--- config.mk ---
export PLATFORM = ihp-sg13g2
export DESIGN_NAME = noc_eject_port
export DESIGN_NICKNAME = d
export VERILOG_FILES = /design/src/rtl/noc_eject_port.sv
export SDC_FILE = /design/constraint.sdc
export NUM_CORES = 1
export LEC_CHECK = 0
export ABC_AREA = 1
export BUFFER_PORTS_ARGS = -buffer_cell sg13g2_buf_4
export CORE_MARGIN = 20
export CORE_UTILIZATION = 65
export CTS_CLUSTER_SIZE = 4
export DETAILED_ROUTE_END_ITERATION = 10
export PLACE_DENSITY_LB_ADDON = 0.1
export SLEW_MARGIN = 30
export SYNTH_ARGS = -nofsm -noshare
export SYNTH_HDL_FRONTEND = slang
export SYNTH_SLANG_ARGS = --single-unit
export TNS_END_PERCENT = 100
--- constraint.sdc ---
create_clock -name clk -period 4.4 [get_ports clk]
set_input_delay 0.88 -clock clk [delete_from_list [all_inputs] [get_ports clk]]
set_output_delay 0.88 -clock clk [all_outputs]
set_load 0.005 [all_outputs]
--- src/rtl/noc_eject_port.sv ---
// Clocked responder on one NoC ejection port: completes the 4-phase rr/ra handshake,
// checks the per-flit activity toggle and queues {addr, uid, arrival stamp} for a consumer.
module noc_eject_port #(
    parameter int          ADDR_W      = 16,
    parameter int          UID_W       = 14,
    parameter int          ACT_W       = 2,
    parameter int          DEPTH       = 8,
    parameter int          SYNC_STAGES = 2,
    // Reset value of the stamp counter; nonzero only to reach the wrap point quickly.
    parameter logic [31:0] STAMP_INIT  = 32'h0,
    localparam int         FLIT_W      = ADDR_W + UID_W + ACT_W,
    localparam int         CNT_W       = $clog2(DEPTH + 1)
) (
    input  logic              clk,
    input  logic              rst_n,
    input  logic              rr,
    input  logic [FLIT_W-1:0] dout,
    output logic              ra,
    output logic              out_valid,
    input  logic              out_ready,
    output logic [ADDR_W-1:0] out_addr,
    output logic [UID_W-1:0]  out_uid,
    output logic [31:0]       out_stamp,
    output logic [CNT_W-1:0]  fifo_count,
    output logic [31:0]       flit_count,
    output logic              act_err
);

    localparam int PTR_W = $clog2(DEPTH);

    // First expected activity value: the pattern ...1010, i.e. odd bits set.
    function automatic logic [ACT_W-1:0] act_seed();
        logic [ACT_W-1:0] v;
        for (int i = 0; i < ACT_W; i++) v[i] = ((i % 2) == 1);
        return v;
    endfunction

    localparam logic [ACT_W-1:0] ACT_SEED = act_seed();

    typedef enum logic {IDLE, ACK} state_t;

    typedef struct packed {
        logic [ADDR_W-1:0] addr;
        logic [UID_W-1:0]  uid;
        logic [31:0]       stamp;
    } entry_t;

    logic [SYNC_STAGES-1:0] rr_sync;
    logic                   rr_s;
    state_t                 state;
    logic [31:0]            stamp_cnt;
    logic [ACT_W-1:0]       exp_act;
    logic [ACT_W-1:0]       rx_act;

    entry_t                 mem [DEPTH];
    entry_t                 head;
    entry_t                 wr_entry;
    logic [PTR_W-1:0]       wr_ptr;
    logic [PTR_W-1:0]       rd_ptr;
    logic [CNT_W-1:0]       count;
    logic                   full;
    logic                   push;
    logic                   pop;

    assign rr_s   = rr_sync[SYNC_STAGES-1];
    assign rx_act = dout[ACT_W-1:0];

    // dout has been stable for the whole synchronizer delay, so it is sampled raw.
    assign wr_entry = '{addr:  dout[FLIT_W-1 -: ADDR_W],
                        uid:   dout[ACT_W +: UID_W],
                        stamp: stamp_cnt};

    // Full is judged on occupancy before this cycle's pop, so a full FIFO never pushes.
    assign full      = (count == CNT_W'(DEPTH));
    assign push      = (state == IDLE) && rr_s && !full;
    assign out_valid = (count != '0);
    assign pop       = out_valid && out_ready;

    assign head       = mem[rd_ptr];
    assign out_addr   = out_valid ? head.addr  : '0;
    assign out_uid    = out_valid ? head.uid   : '0;
    assign out_stamp  = out_valid ? head.stamp : '0;
    assign fifo_count = count;

    // NOTE: sequential state uses non-blocking assignments so every flop samples pre-edge values.
    always_ff @(posedge clk) begin
        if (!rst_n) begin
            rr_sync    <= '0;
            state      <= IDLE;
            ra         <= 1'b0;
            stamp_cnt  <= STAMP_INIT;
            exp_act    <= ACT_SEED;
            act_err    <= 1'b0;
            flit_count <= '0;
            wr_ptr     <= '0;
            rd_ptr     <= '0;
            count      <= '0;
        end else begin
            rr_sync   <= {rr_sync[SYNC_STAGES-2:0], rr};
            stamp_cnt <= stamp_cnt + 32'd1;

            case (state)
                IDLE: begin
                    if (push) begin
                        state <= ACK;
                        ra    <= 1'b1;
                        if (flit_count != '1) flit_count <= flit_count + 32'd1;
                        if (rx_act != exp_act) act_err <= 1'b1;
                        // Resynchronise on the received value so one bad flit flags once.
                        exp_act <= ~rx_act;
                    end
                end
                ACK: begin
                    if (!rr_s) begin
                        state <= IDLE;
                        ra    <= 1'b0;
                    end
                end
            endcase

            if (push) wr_ptr <= wr_ptr + 1'b1;
            if (pop)  rd_ptr <= rd_ptr + 1'b1;

            case ({push, pop})
                2'b10:   count <= count + 1'b1;
                2'b01:   count <= count - 1'b1;
                default: count <= count;
            endcase
        end
    end

    // NOTE: the storage array has no reset; the pointers and count define which entries are live.
    always_ff @(posedge clk) begin
        if (rst_n && push) mem[wr_ptr] <= wr_entry;
    end

endmodule

==> results of run 1 <==
## critical path, cell delays in order, from the launching register on
cell and delay (ns):
dfrbpq_1 0.18, buf_1 0.20, buf_1 0.25, buf_1 0.25, buf_1 0.22, buf_1 0.20
buf_1 0.19, buf_1 0.22, mux2_1 0.22, a22oi_1 0.08, a21oi_1 0.12, buf_4 0.11
## cells by family after synthesis
kind of cell    count (synthesis)  share of synthesized area [%]
compound gates               1044                           19.2
xor+xnor                       28                          0.813
buf+inv                       494                           6.70
flops                         580                           56.9
mux                            62                           2.25
other cells                     1                         0.0145
simple gates                  898                           14.1
## sequential cells by signal (all words and copies together), names as in the netlist, named ones only
register / cells
stamp_cnt: 32
state: 1
exp_act: 2
rr_sync: 2
fifo_count: 4
mem: 496
act_err: 1
ra: 1
wr_ptr: 3
rd_ptr: 3
flit_count: 32
## layer usage
layer | global-route usage, % | part of all wire [%]
Metal4 | 0.537 | 6.6
Metal3 | 19.9 | 41
Metal2 | 35.5 | 52
Metal5 | 0 | 0.0065
## power by group
group / switching, mW / internal, mW
combinational: 1.02 / 0.604
clock: 2.25 / 6.32
sequential: 0.0873 / 7.44
total: 3.36 / 14.4
## worst min-delay path by stage
stage          cells past startpoint  slack (ns)               endpoint
6_report                           2        0.27  rr_sync[1]$_SDFF_PN0_
5_1_grt                            2        0.29  rr_sync[1]$_SDFF_PN0_
4_1_cts                            2        0.27  rr_sync[1]$_SDFF_PN0_
3_3_place_gp                       2        0.24  rr_sync[1]$_SDFF_PN0_
2_1_floorplan                      2        0.24  rr_sync[1]$_SDFF_PN0_
3_5_place_dp                       2        0.26  rr_sync[1]$_SDFF_PN0_
## synthesized netlist by cell type (all sizes together)
cell	n	area share (%)
o21ai	760	14
dfrbpq	580	57
nand2	579	8.6
buf	255	4.1
inv	239	2.6
a21oi	220	4.0
nor2	147	2.3
nand2b	68	1.2
a22oi	62	1.3
mux2	62	2.3
nor3	39	0.82
nand3	36	0.65
xnor2	23	0.67
nor2b	14	0.28
nand4	12	0.26
xor2	5	0.15
a21o	1	0.025
a221oi	1	0.029
and2	1	0.018
and3	1	0.025
nor4	1	0.022
tiehi	1	0.015
## cells in the final DEF (no fill, tap or decap), types with 21 or more instances in the layout
cell type / count
buf_16: 176
buf_8: 33
buf_1: 345
buf_4: 137
xnor2_1: 23
dfrbpq_1: 580
tiehi: 580
nand2_2: 21
mux2_1: 62
nand2_1: 558
nor2_1: 130
nand3_1: 36
inv_1: 233
o21ai_1: 760
a21oi_1: 218
nor3_1: 31
a22oi_1: 62
nand2b_1: 67
## metrics by stage
stage                     utilization [%]  power [mW]  area [sq um]
after floorplan                         -        8.41         54200
after global placement               75.2        9.07         56700
after detailed placement             75.2        9.11         56700
after CTS                            86.8        17.7         65400
after global routing                 86.8        18.1         65400
final                                86.8        17.7         65400
## area by class of cell
cell class,instances,area (sq um)
flip-flops and latches,580,28400
multi-input cells,2032,18200
fillers,2292,9930
clock buffers,209,8760
repair buffers,488,4550
tie cells,580,4210
inverters,239,1310
==> flow_summary_export.csv, run 1 <==
group,metric,value,unit
outcome,status,"finished with violations",
outcome,violations,"fanout limit",
synthesis,synth-seq-cells,580,
floorplanning,ioPinCount,137,
floorplanning,coreArea,75400,sq um
clock_tree,clk_pin_slew_worst_paths,0.02,ns
floorplanning,fp.dieW,317,um
drt,drt-initial-drc-count,1619,
clock_tree,clk_latency,0.51,ns
clock_tree,cts.sinks,580,
clock_tree,cts.path.max_buffers,4,
sta,rsz0062_at_grt,"false",
cells_and_area,layout-drive-gt1-share,9.93,%
sta,hold_viol,0,
sta,min_period,3.64,ns
sta,tns,0,ns
sta,setup_viol,0,
cells_and_area,area_delta_synth_final,31.0,%
grt,antenna_found_initial,0,
sta,worst_slack,0.756,ns
sta,drv_fanout,1,
drt,drt-pass1-iter-count,5,
grt,track_usage,13.6,%
placement,io_buffers,136,
placement,gp_routability_congestion,0.516,
flow_run,maxCapViolations,0,
critical_path,rrSetupSlack,0.89,ns
hold_path,hold_class,"reg -> reg",
sta,tightest_slew,0.487,ns
sta,finalCritPeriodShare,82.8,%
drt,detail-route-antenna-nets,0,
critical_path,timing.rr.start,"flit_count[0]$_SDFFE_PN0P_",
power,power_density,271,nW/um^2
drt,wl_metal2,55.8,mm
clock_tree,cts_tree,"done",
critical_path,crit_type,"reg -> out",
drt,wl_metal3,44.5,mm
clock_tree,cts_hold_buf,0,
power,ir_worst_vdd,0.00868,V
cells_and_area,antenna_cells,0,
synthesis,yosysSeqAreaShare,56.9,%
critical_path,critical_path.max_fanout,8,
drt,dr_wl_metal4,7.11,mm
floorplanning,nWellTaps,0,
cells_and_area,final_nets,4151,
clock_tree,h-tree-depth,5,
drt,wl_per_cell,26.0,um
synthesis,synth_cell_type_count,33,
grt,grt_start_max_net_pins,17,
floorplanning,row_count,72,
grt,grt_pass1_vias,24900,
critical_path,worst_r2r_endpoint,"flit_count[1]$_SDFFE_PN0P_",
sta,holdWs,0.273,ns
clock_tree,cts_resized,0,
floorplanning,dieHeight,317,um
drt,routed_wl,107,mm
synthesis,syn_avg_cell_area,16.1,sq um
critical_path,worstSetupStartpointType,"flip-flop",
drt,drc,0,
floorplanning,dieArea,101000,sq um
hold_path,hold_start,"rr_sync[0]$_SDFF_PN0_",
power,cellLeakagePower,1220,nW
critical_path,cp.required,3.52,ns
placement,post-dp-hpwl,70.5,mm
critical_path,critPathCaptureType,"primary output",
drt,vias,25300,
synthesis,ys_warn_count,1,
synthesis,netlist_area,50000,sq um
floorplanning,initial_utilization,66.3,%
cells_and_area,final_cell_count_no_fill,4128,
sta,finalMaxSlewViolations,0,
drt,vias_per_cell,6.13,
placement,placed_cells_incl_taps,3919,
clock_tree,cts_setup_buffers,0,
sta,worst_clock_skew,0.0118,ns
grt,grt_overflow_total,0,
critical_path,cp_data_arrival_time,2.76,ns
synthesis,synthCells,3107,
sta,max_freq,274,MHz
placement,pre_cts_ws,0.928,ns
sta,relSlewSlack,80.6,%
grt,grt_pass1_wl,169,mm
clock_tree,cts_root_buf,"buf_8",
clock_tree,numCtsBuffers,194,
critical_path,cp-endpoint,"out_uid[5]",
critical_path,reg2regPathDepth,18,
No activity file was read; power rests on OpenSTA's default activity.
==> inputs of run 2 (changes only) <==
CORE_UTILIZATION = 60   (was 65)
clock period = 3.39 ns   (was 4.4 ns; I/O delays follow)
==> run 2 against run 1 <==
Compared with the run above: wire length decreased by 4.5%; worst hold slack got worse by 0.014 ns; design area grew 1.4%; register-to-register slack worse by 0.67 ns; cell count increased by 0.46%; the flow still finishes with violations (fanout limit); sequential share of layout area down 0.60 points; utilization decreased by 5.5 points; setup slack worse by 0.53 ns; first-iteration DRC count is 9.2% lower; clock power grew 39%; combinational power rose by 27%.
==> flow_summary_export.csv, run 2 (synthesis results as in run 1) <==
group,metric,value,unit
outcome,status,"finished with violations",
outcome,violations,"fanout limit",
cells_and_area,regArea,28400,sq um
drt,drc,0,
drt,vias,24500,
clock_tree,h-tree-depth,5,
grt,grt_pass1_vias,24500,
clock_tree,cts_root_buf,"buf_16",
power,power_density,358,nW/um^2
sta,tightest_slew,0.744,ns
grt,antenna_found_initial,0,
clock_tree,cts.path.max_buffers,4,
sta,relSlewSlack,70.3,%
drt,vias_per_cell,5.91,
floorplanning,coreArea,81600,sq um
cells_and_area,antenna_cells,0,
grt,grt_start_max_net_pins,17,
hold_path,hold_class,"reg -> reg",
power,ir_worst_vdd,0.0156,V
cells_and_area,largest_register,"mem",
cells_and_area,final_cell_mix,"o21ai_1 (760), dfrbpq_1 (580), tiehi (580)",
cells_and_area,final_cell_count_no_fill,4147,
clock_tree,cts.sinks,580,
placement,io_buffers,136,
cells_and_area,num-fill-cells,2993,
sta,setup_viol,0,
critical_path,cp.required,3.66,ns
grt,grt_overflow_total,0,
cells_and_area,reg.largest.list,"mem (496), flit_count (32), stamp_cnt (32)",
floorplanning,dieHeight,329,um
critical_path,cp_data_arrival_time,3.44,ns
grt,track_usage,12.4,%
critical_path,path_delay_family,"simple AND/OR/NAND/NOR gates",
critical_path,critPathCaptureType,"flip-flop",
cells_and_area,layout-drive-gt1-share,10.2,%
cells_and_area,area_delta_synth_final,32.8,%
critical_path,crit_type,"reg -> reg",
cells_and_area,multi_input_area,18200,sq um
sta,tns,0,ns
placement,placed_cells_incl_taps,3931,
sta,worst_slack,0.223,ns
clock_tree,cts_tree,"done",
drt,drt-initial-drc-count,1470,
sta,min_period,3.17,ns
drt,routed_wl,103,mm
critical_path,critical_path.max_fanout,8,
floorplanning,dieArea,108000,sq um
drt,wl_per_cell,24.7,um
critical_path,worstSetupStartpointType,"flip-flop",
critical_path,crit_chain,"nand2_2 -> nor3_2 -> nand4_1 -> buf_2 -> nor3_2 -> nand4_1 -> buf_2 -> nor3_2 -> nand4_1 -> nor3_2 -> nand4_1 -> buf_2 -> nor3_2 -> nand4_1 -> buf_1 -> buf_1 -> nand3_1 -> nand2_1 -> nor2b_2",
placement,gp_routability_congestion,0.507,
sta,finalCritPeriodShare,93.4,%
sta,worst_clock_skew,0.0197,ns
cells_and_area,final_common_cell,"o21ai_1",
cells_and_area,largest_reg_flops,496,
critical_path,worst-path-buf-inv,5,
critical_path,crit_slowest_cell,"nand4_1",
sta,holdWs,0.259,ns
drt,drt-pass1-iter-count,5,
sta,max_freq,316,MHz
floorplanning,nWellTaps,0,
clock_tree,clk_latency,0.40,ns
placement,post-dp-hpwl,70.1,mm
sta,drv_fanout,1,
grt,grt_pass1_wl,163,mm
floorplanning,row_count,75,
flow_run,maxCapViolations,0,
floorplanning,initial_utilization,61.2,%
power,cellLeakagePower,1520,nW
clock_tree,numCtsBuffers,194,
floorplanning,fp.dieW,329,um
floorplanning,ioPinCount,137,
placement,pre_cts_ws,0.123,ns
cells_and_area,final_nets,4170,
sta,hold_viol,0,
clock_tree,clk_pin_slew_worst_paths,0.02,ns
drt,detail-route-antenna-nets,0,
sta,finalMaxSlewViolations,0,
critical_path,slowest_delay,0.29,ns
==> run 2: cell count changes in the layout (fill, tap and decap cells not counted), sizes merged <==
cell	before	now
buf	697	716
==> run 2: power by group <==
part	internal [mW]	switching (mW)
clock network	8.93	3.01
logic	0.793	1.27
registers	9.66	0.112
total	19.4	4.40
==> run 2: worst min-delay path: cells and delay by family, from the launching register on <==
family | cells | cell delay [ns]
DFF | 1 | 0.16
and+or+nand+nor | 1 | 0.04
buffers and inverters | 1 | 0.03
==> run 2: final timing paths <==
| check | startpoint | end | slack (ns) | depth (start not counted) |
|---|---|---|---|---|
| setup / recovery | flit_count[0]$_SDFFE_PN0P_ | flit_count[23]$_SDFFE_PN0P_ | 0.22 | 19 |
| hold / removal | rr_sync[0]$_SDFF_PN0_ | rr_sync[1]$_SDFF_PN0_ | 0.26 | 2 |
| setup reg to reg | flit_count[0]$_SDFFE_PN0P_ | flit_count[23]$_SDFFE_PN0P_ | 0.22 | 19 |
| hold reg to reg | rr_sync[0]$_SDFF_PN0_ | rr_sync[1]$_SDFF_PN0_ | 0.26 | 2 |
==> run 2: per-layer routing <==
metal | routed length, um | vias up | global-route usage [%]
Metal4 | 4720 | 2 | 0.383
Metal3 | 42600 | 804 | 18.6
Metal1 | - | 12300 | -
Metal5 | 0 | - | 0
Metal2 | 55300 | 11400 | 32.0
==> run 2: stage by stage <==
stage               power [mW]  instance area, sq um  utilization, %
floorplan                 10.9                 54200               -
CTS                       23.8                 66300            81.2
global route              24.4                 66400            81.3
global placement          11.8                 56800            69.6
detailed placement        11.8                 56800            69.6
finish                    23.8                 66400            81.3
==> run 2: layout make-up <==
cell class / count / share of cell area, %
multi-input cells: 2032 / 27.4
flip-flops and latches: 580 / 42.8
repair buffers: 507 / 7.15
tie cells: 580 / 6.34
inverters: 239 / 1.98
clock buffers: 209 / 14.3
==> run 2: timing repair <==
action                                  in CTS  in global routing
setup buffers                                0                  7
gates resized for setup                      0                  0
endpoints found under the setup margin       0                 32
hold buffers                                 0                  0
==> inputs of run 3 (changes only) <==
RECOVER_POWER = 50   (was unset)
==> run 3 against run 2 <==
Compared with the run above: the flow still finishes with violations (fanout limit); worst hold slack about the same; clock power hardly changed; first-iteration DRC count shrank 6.7%; sequential share of layout area up 0.057 points; wire length rose by 0.15%; sequential power about the same; die area did not move; fmax grew 0.42%; cell count stayed put; setup slack improved by 0.013 ns; combinational power about the same; critical path type unchanged; largest cell class unchanged.
==> flow_summary_export.csv, run 3 (synthesis results as in run 1) <==
group,metric,value,unit
sta,worst_clock_skew,0.0178,ns
cells_and_area,final_cell_area,66300,sq um
drt,vias_per_cell,5.92,
placement,placed_cells_incl_taps,3931,
critical_path,cp.required,3.67,ns
cells_and_area,final_common_cell,"o21ai_1",
outcome,violations,"fanout limit",
critical_path,critical_path.max_fanout,8,
drt,drt-initial-drc-count,1371,
cells_and_area,fin_util,81.2,%
grt,grt_overflow_total,0,
critical_path,cp-endpoint,"flit_count[23]$_SDFFE_PN0P_",
drt,wl_metal3,42.8,mm
sta,drv_fanout,1,
placement,place_area,56800,sq um
cells_and_area,largest_register,"mem",
floorplanning,coreArea,81600,sq um
critical_path,worst_r2r_endpoint,"flit_count[23]$_SDFFE_PN0P_",
drt,wl_metal2,55.1,mm
clock_tree,cts_tree,"done",
cells_and_area,num-fill-cells,2999,
sta,holdWs,0.259,ns
critical_path,critPathCaptureType,"flip-flop",
critical_path,cp_data_arrival_time,3.43,ns
power,ir_worst_vdd,0.0156,V
critical_path,rrSetupSlack,0.24,ns
drt,drc,0,
sta,hold_viol,0,
clock_tree,clk_latency,0.40,ns
floorplanning,initial_utilization,61.2,%
cells_and_area,largest_reg_flops,496,
cells_and_area,multi_input_area,18200,sq um
grt,grt_start_max_net_pins,17,
clock_tree,cts_root_buf,"buf_16",
floorplanning,fp.dieW,329,um
sta,worst_slack,0.236,ns
floorplanning,dieArea,108000,sq um
power,cellLeakagePower,1520,nW
cells_and_area,antenna_cells,0,
grt,track_usage,12.4,%
drt,vias,24500,
drt,detail-route-antenna-nets,0,
floorplanning,dieHeight,329,um
sta,tightest_slew,0.805,ns
floorplanning,ioPinCount,137,
grt,grt_pass1_wl,163,mm
sta,finalCritPeriodShare,93.0,%
clock_tree,h-tree-depth,5,
hold_path,hold_class,"reg -> reg",
clock_tree,clk_pin_slew_worst_paths,0.02,ns
clock_tree,cts.path.max_buffers,4,
outcome,status,"finished with violations",
drt,wl_per_cell,24.8,um
cells_and_area,reg.largest.list,"mem (496), flit_count (32), stamp_cnt (32)",
clock_tree,cts.sinks,580,
sta,setup_viol,0,
cells_and_area,regArea,28400,sq um
cells_and_area,final_cell_count_no_fill,4147,
critical_path,cp-startpoint,"flit_count[0]$_SDFFE_PN0P_",
cells_and_area,area_delta_synth_final,32.6,%
drt,routed_wl,103,mm
placement,post-dp-hpwl,70.1,mm
grt,grt_pass1_vias,24500,
floorplanning,row_count,75,
sta,max_freq,317,MHz
floorplanning,nWellTaps,0,
cells_and_area,final_nets,4170,
cells_and_area,layout-drive-gt1-share,8.99,%
critical_path,timing.rr.start,"flit_count[0]$_SDFFE_PN0P_",
placement,pre_cts_ws,0.123,ns
power,power_density,359,nW/um^2
flow_run,maxCapViolations,0,
placement,gp_routability_congestion,0.507,
placement,io_buffers,136,
critical_path,crit_type,"reg -> reg",
critical_path,reg2regPathDepth,19,
cells_and_area,final_cell_mix,"o21ai_1 (760), dfrbpq_1 (580), tiehi (580)",
drt,drt-pass1-iter-count,5,
clock_tree,numCtsBuffers,194,
grt,antenna_found_initial,0,
critical_path,worstSetupStartpointType,"flip-flop",
drt,dr_wl_metal4,4.95,mm
sta,relSlewSlack,67.9,%
sta,finalMaxSlewViolations,0,
sta,min_period,3.15,ns
run 3: changes by cell type in the layout (fill, tap and decap cells not counted):
| cell | before | now |
|---|---|---|
| buf_1 | 349 | 362 |
| buf_4 | 141 | 99 |
| buf_2 | 16 | 11 |
| dlygate4sd2_1 | 0 | 34 |
| nor3_2 | 8 | 7 |
| nor2_2 | 17 | 13 |
| nor2_1 | 130 | 134 |
| nor3_1 | 31 | 32 |
run 3: report_power, final:
part	internal [mW]	switching [mW]
combinational	0.785	1.27
clock	8.93	3.01
sequential	9.66	0.110
run 3: per-stage QoR:
| step | setup TNS (ns) | power (mW) |
|---|---|---|
| after floorplan | 0 | 10.9 |
| after global placement | 0 | 11.8 |
| after detailed placement | 0 | 11.8 |
| after CTS | 0 | 23.8 |
| after global routing | -0.0194 | 24.4 |
| final | 0 | 23.8 |
run 3: what timing repair did:
item	CTS	global route
resized for setup	0	0
endpoints found under the setup margin	0	32
setup buffers	0	7
hold buffers	0	0
run 3: worst max-delay path, cell delays in order (launching register included):
cell and delay (ns):
dfrbpq_1 0.23, nand2_2 0.10, nor3_2 0.17, nand4_1 0.16, buf_2 0.12, nor3_2 0.16, nand4_1 0.15, buf_2 0.11
nor3_2 0.13, nand4_1 0.28, nor3_2 0.23, nand4_1 0.16, buf_2 0.12, nor3_2 0.13, nand4_1 0.20, buf_1 0.20
buf_1 0.18, nand3_1 0.08, nand2_1 0.07, nor2b_2 0.06
run 3: cell type report:
cell class | count | share of cell area (%)
multi-input combinational | 2032 | 27.4
inverter | 239 | 1.98
tie | 580 | 6.35
sequential | 580 | 42.9
clock buffer | 209 | 14.3
timing repair buffer | 507 | 7.06
run 3: how the worst min path moves through the flow:
stage,from,to,slack [ns],cells past startpoint
5_1_grt,rr_sync[0]$_SDFF_PN0_,rr_sync[1]$_SDFF_PN0_,0.27,2
2_1_floorplan,rr_sync[0]$_SDFF_PN0_,rr_sync[1]$_SDFF_PN0_,0.24,2
3_3_place_gp,rr_sync[0]$_SDFF_PN0_,rr_sync[1]$_SDFF_PN0_,0.25,2
6_report,rr_sync[0]$_SDFF_PN0_,rr_sync[1]$_SDFF_PN0_,0.26,2
3_5_place_dp,rr_sync[0]$_SDFF_PN0_,rr_sync[1]$_SDFF_PN0_,0.26,2
4_1_cts,rr_sync[0]$_SDFF_PN0_,rr_sync[1]$_SDFF_PN0_,0.26,2
run 3: per-layer routing:
| metal | track usage, % | vias up |
|---|---|---|
| Metal1 | - | 12300 |
| Metal2 | 32.0 | 11400 |
| Metal3 | 18.6 | 805 |
| Metal4 | 0.383 | 2 |
| Metal5 | 0 | - |
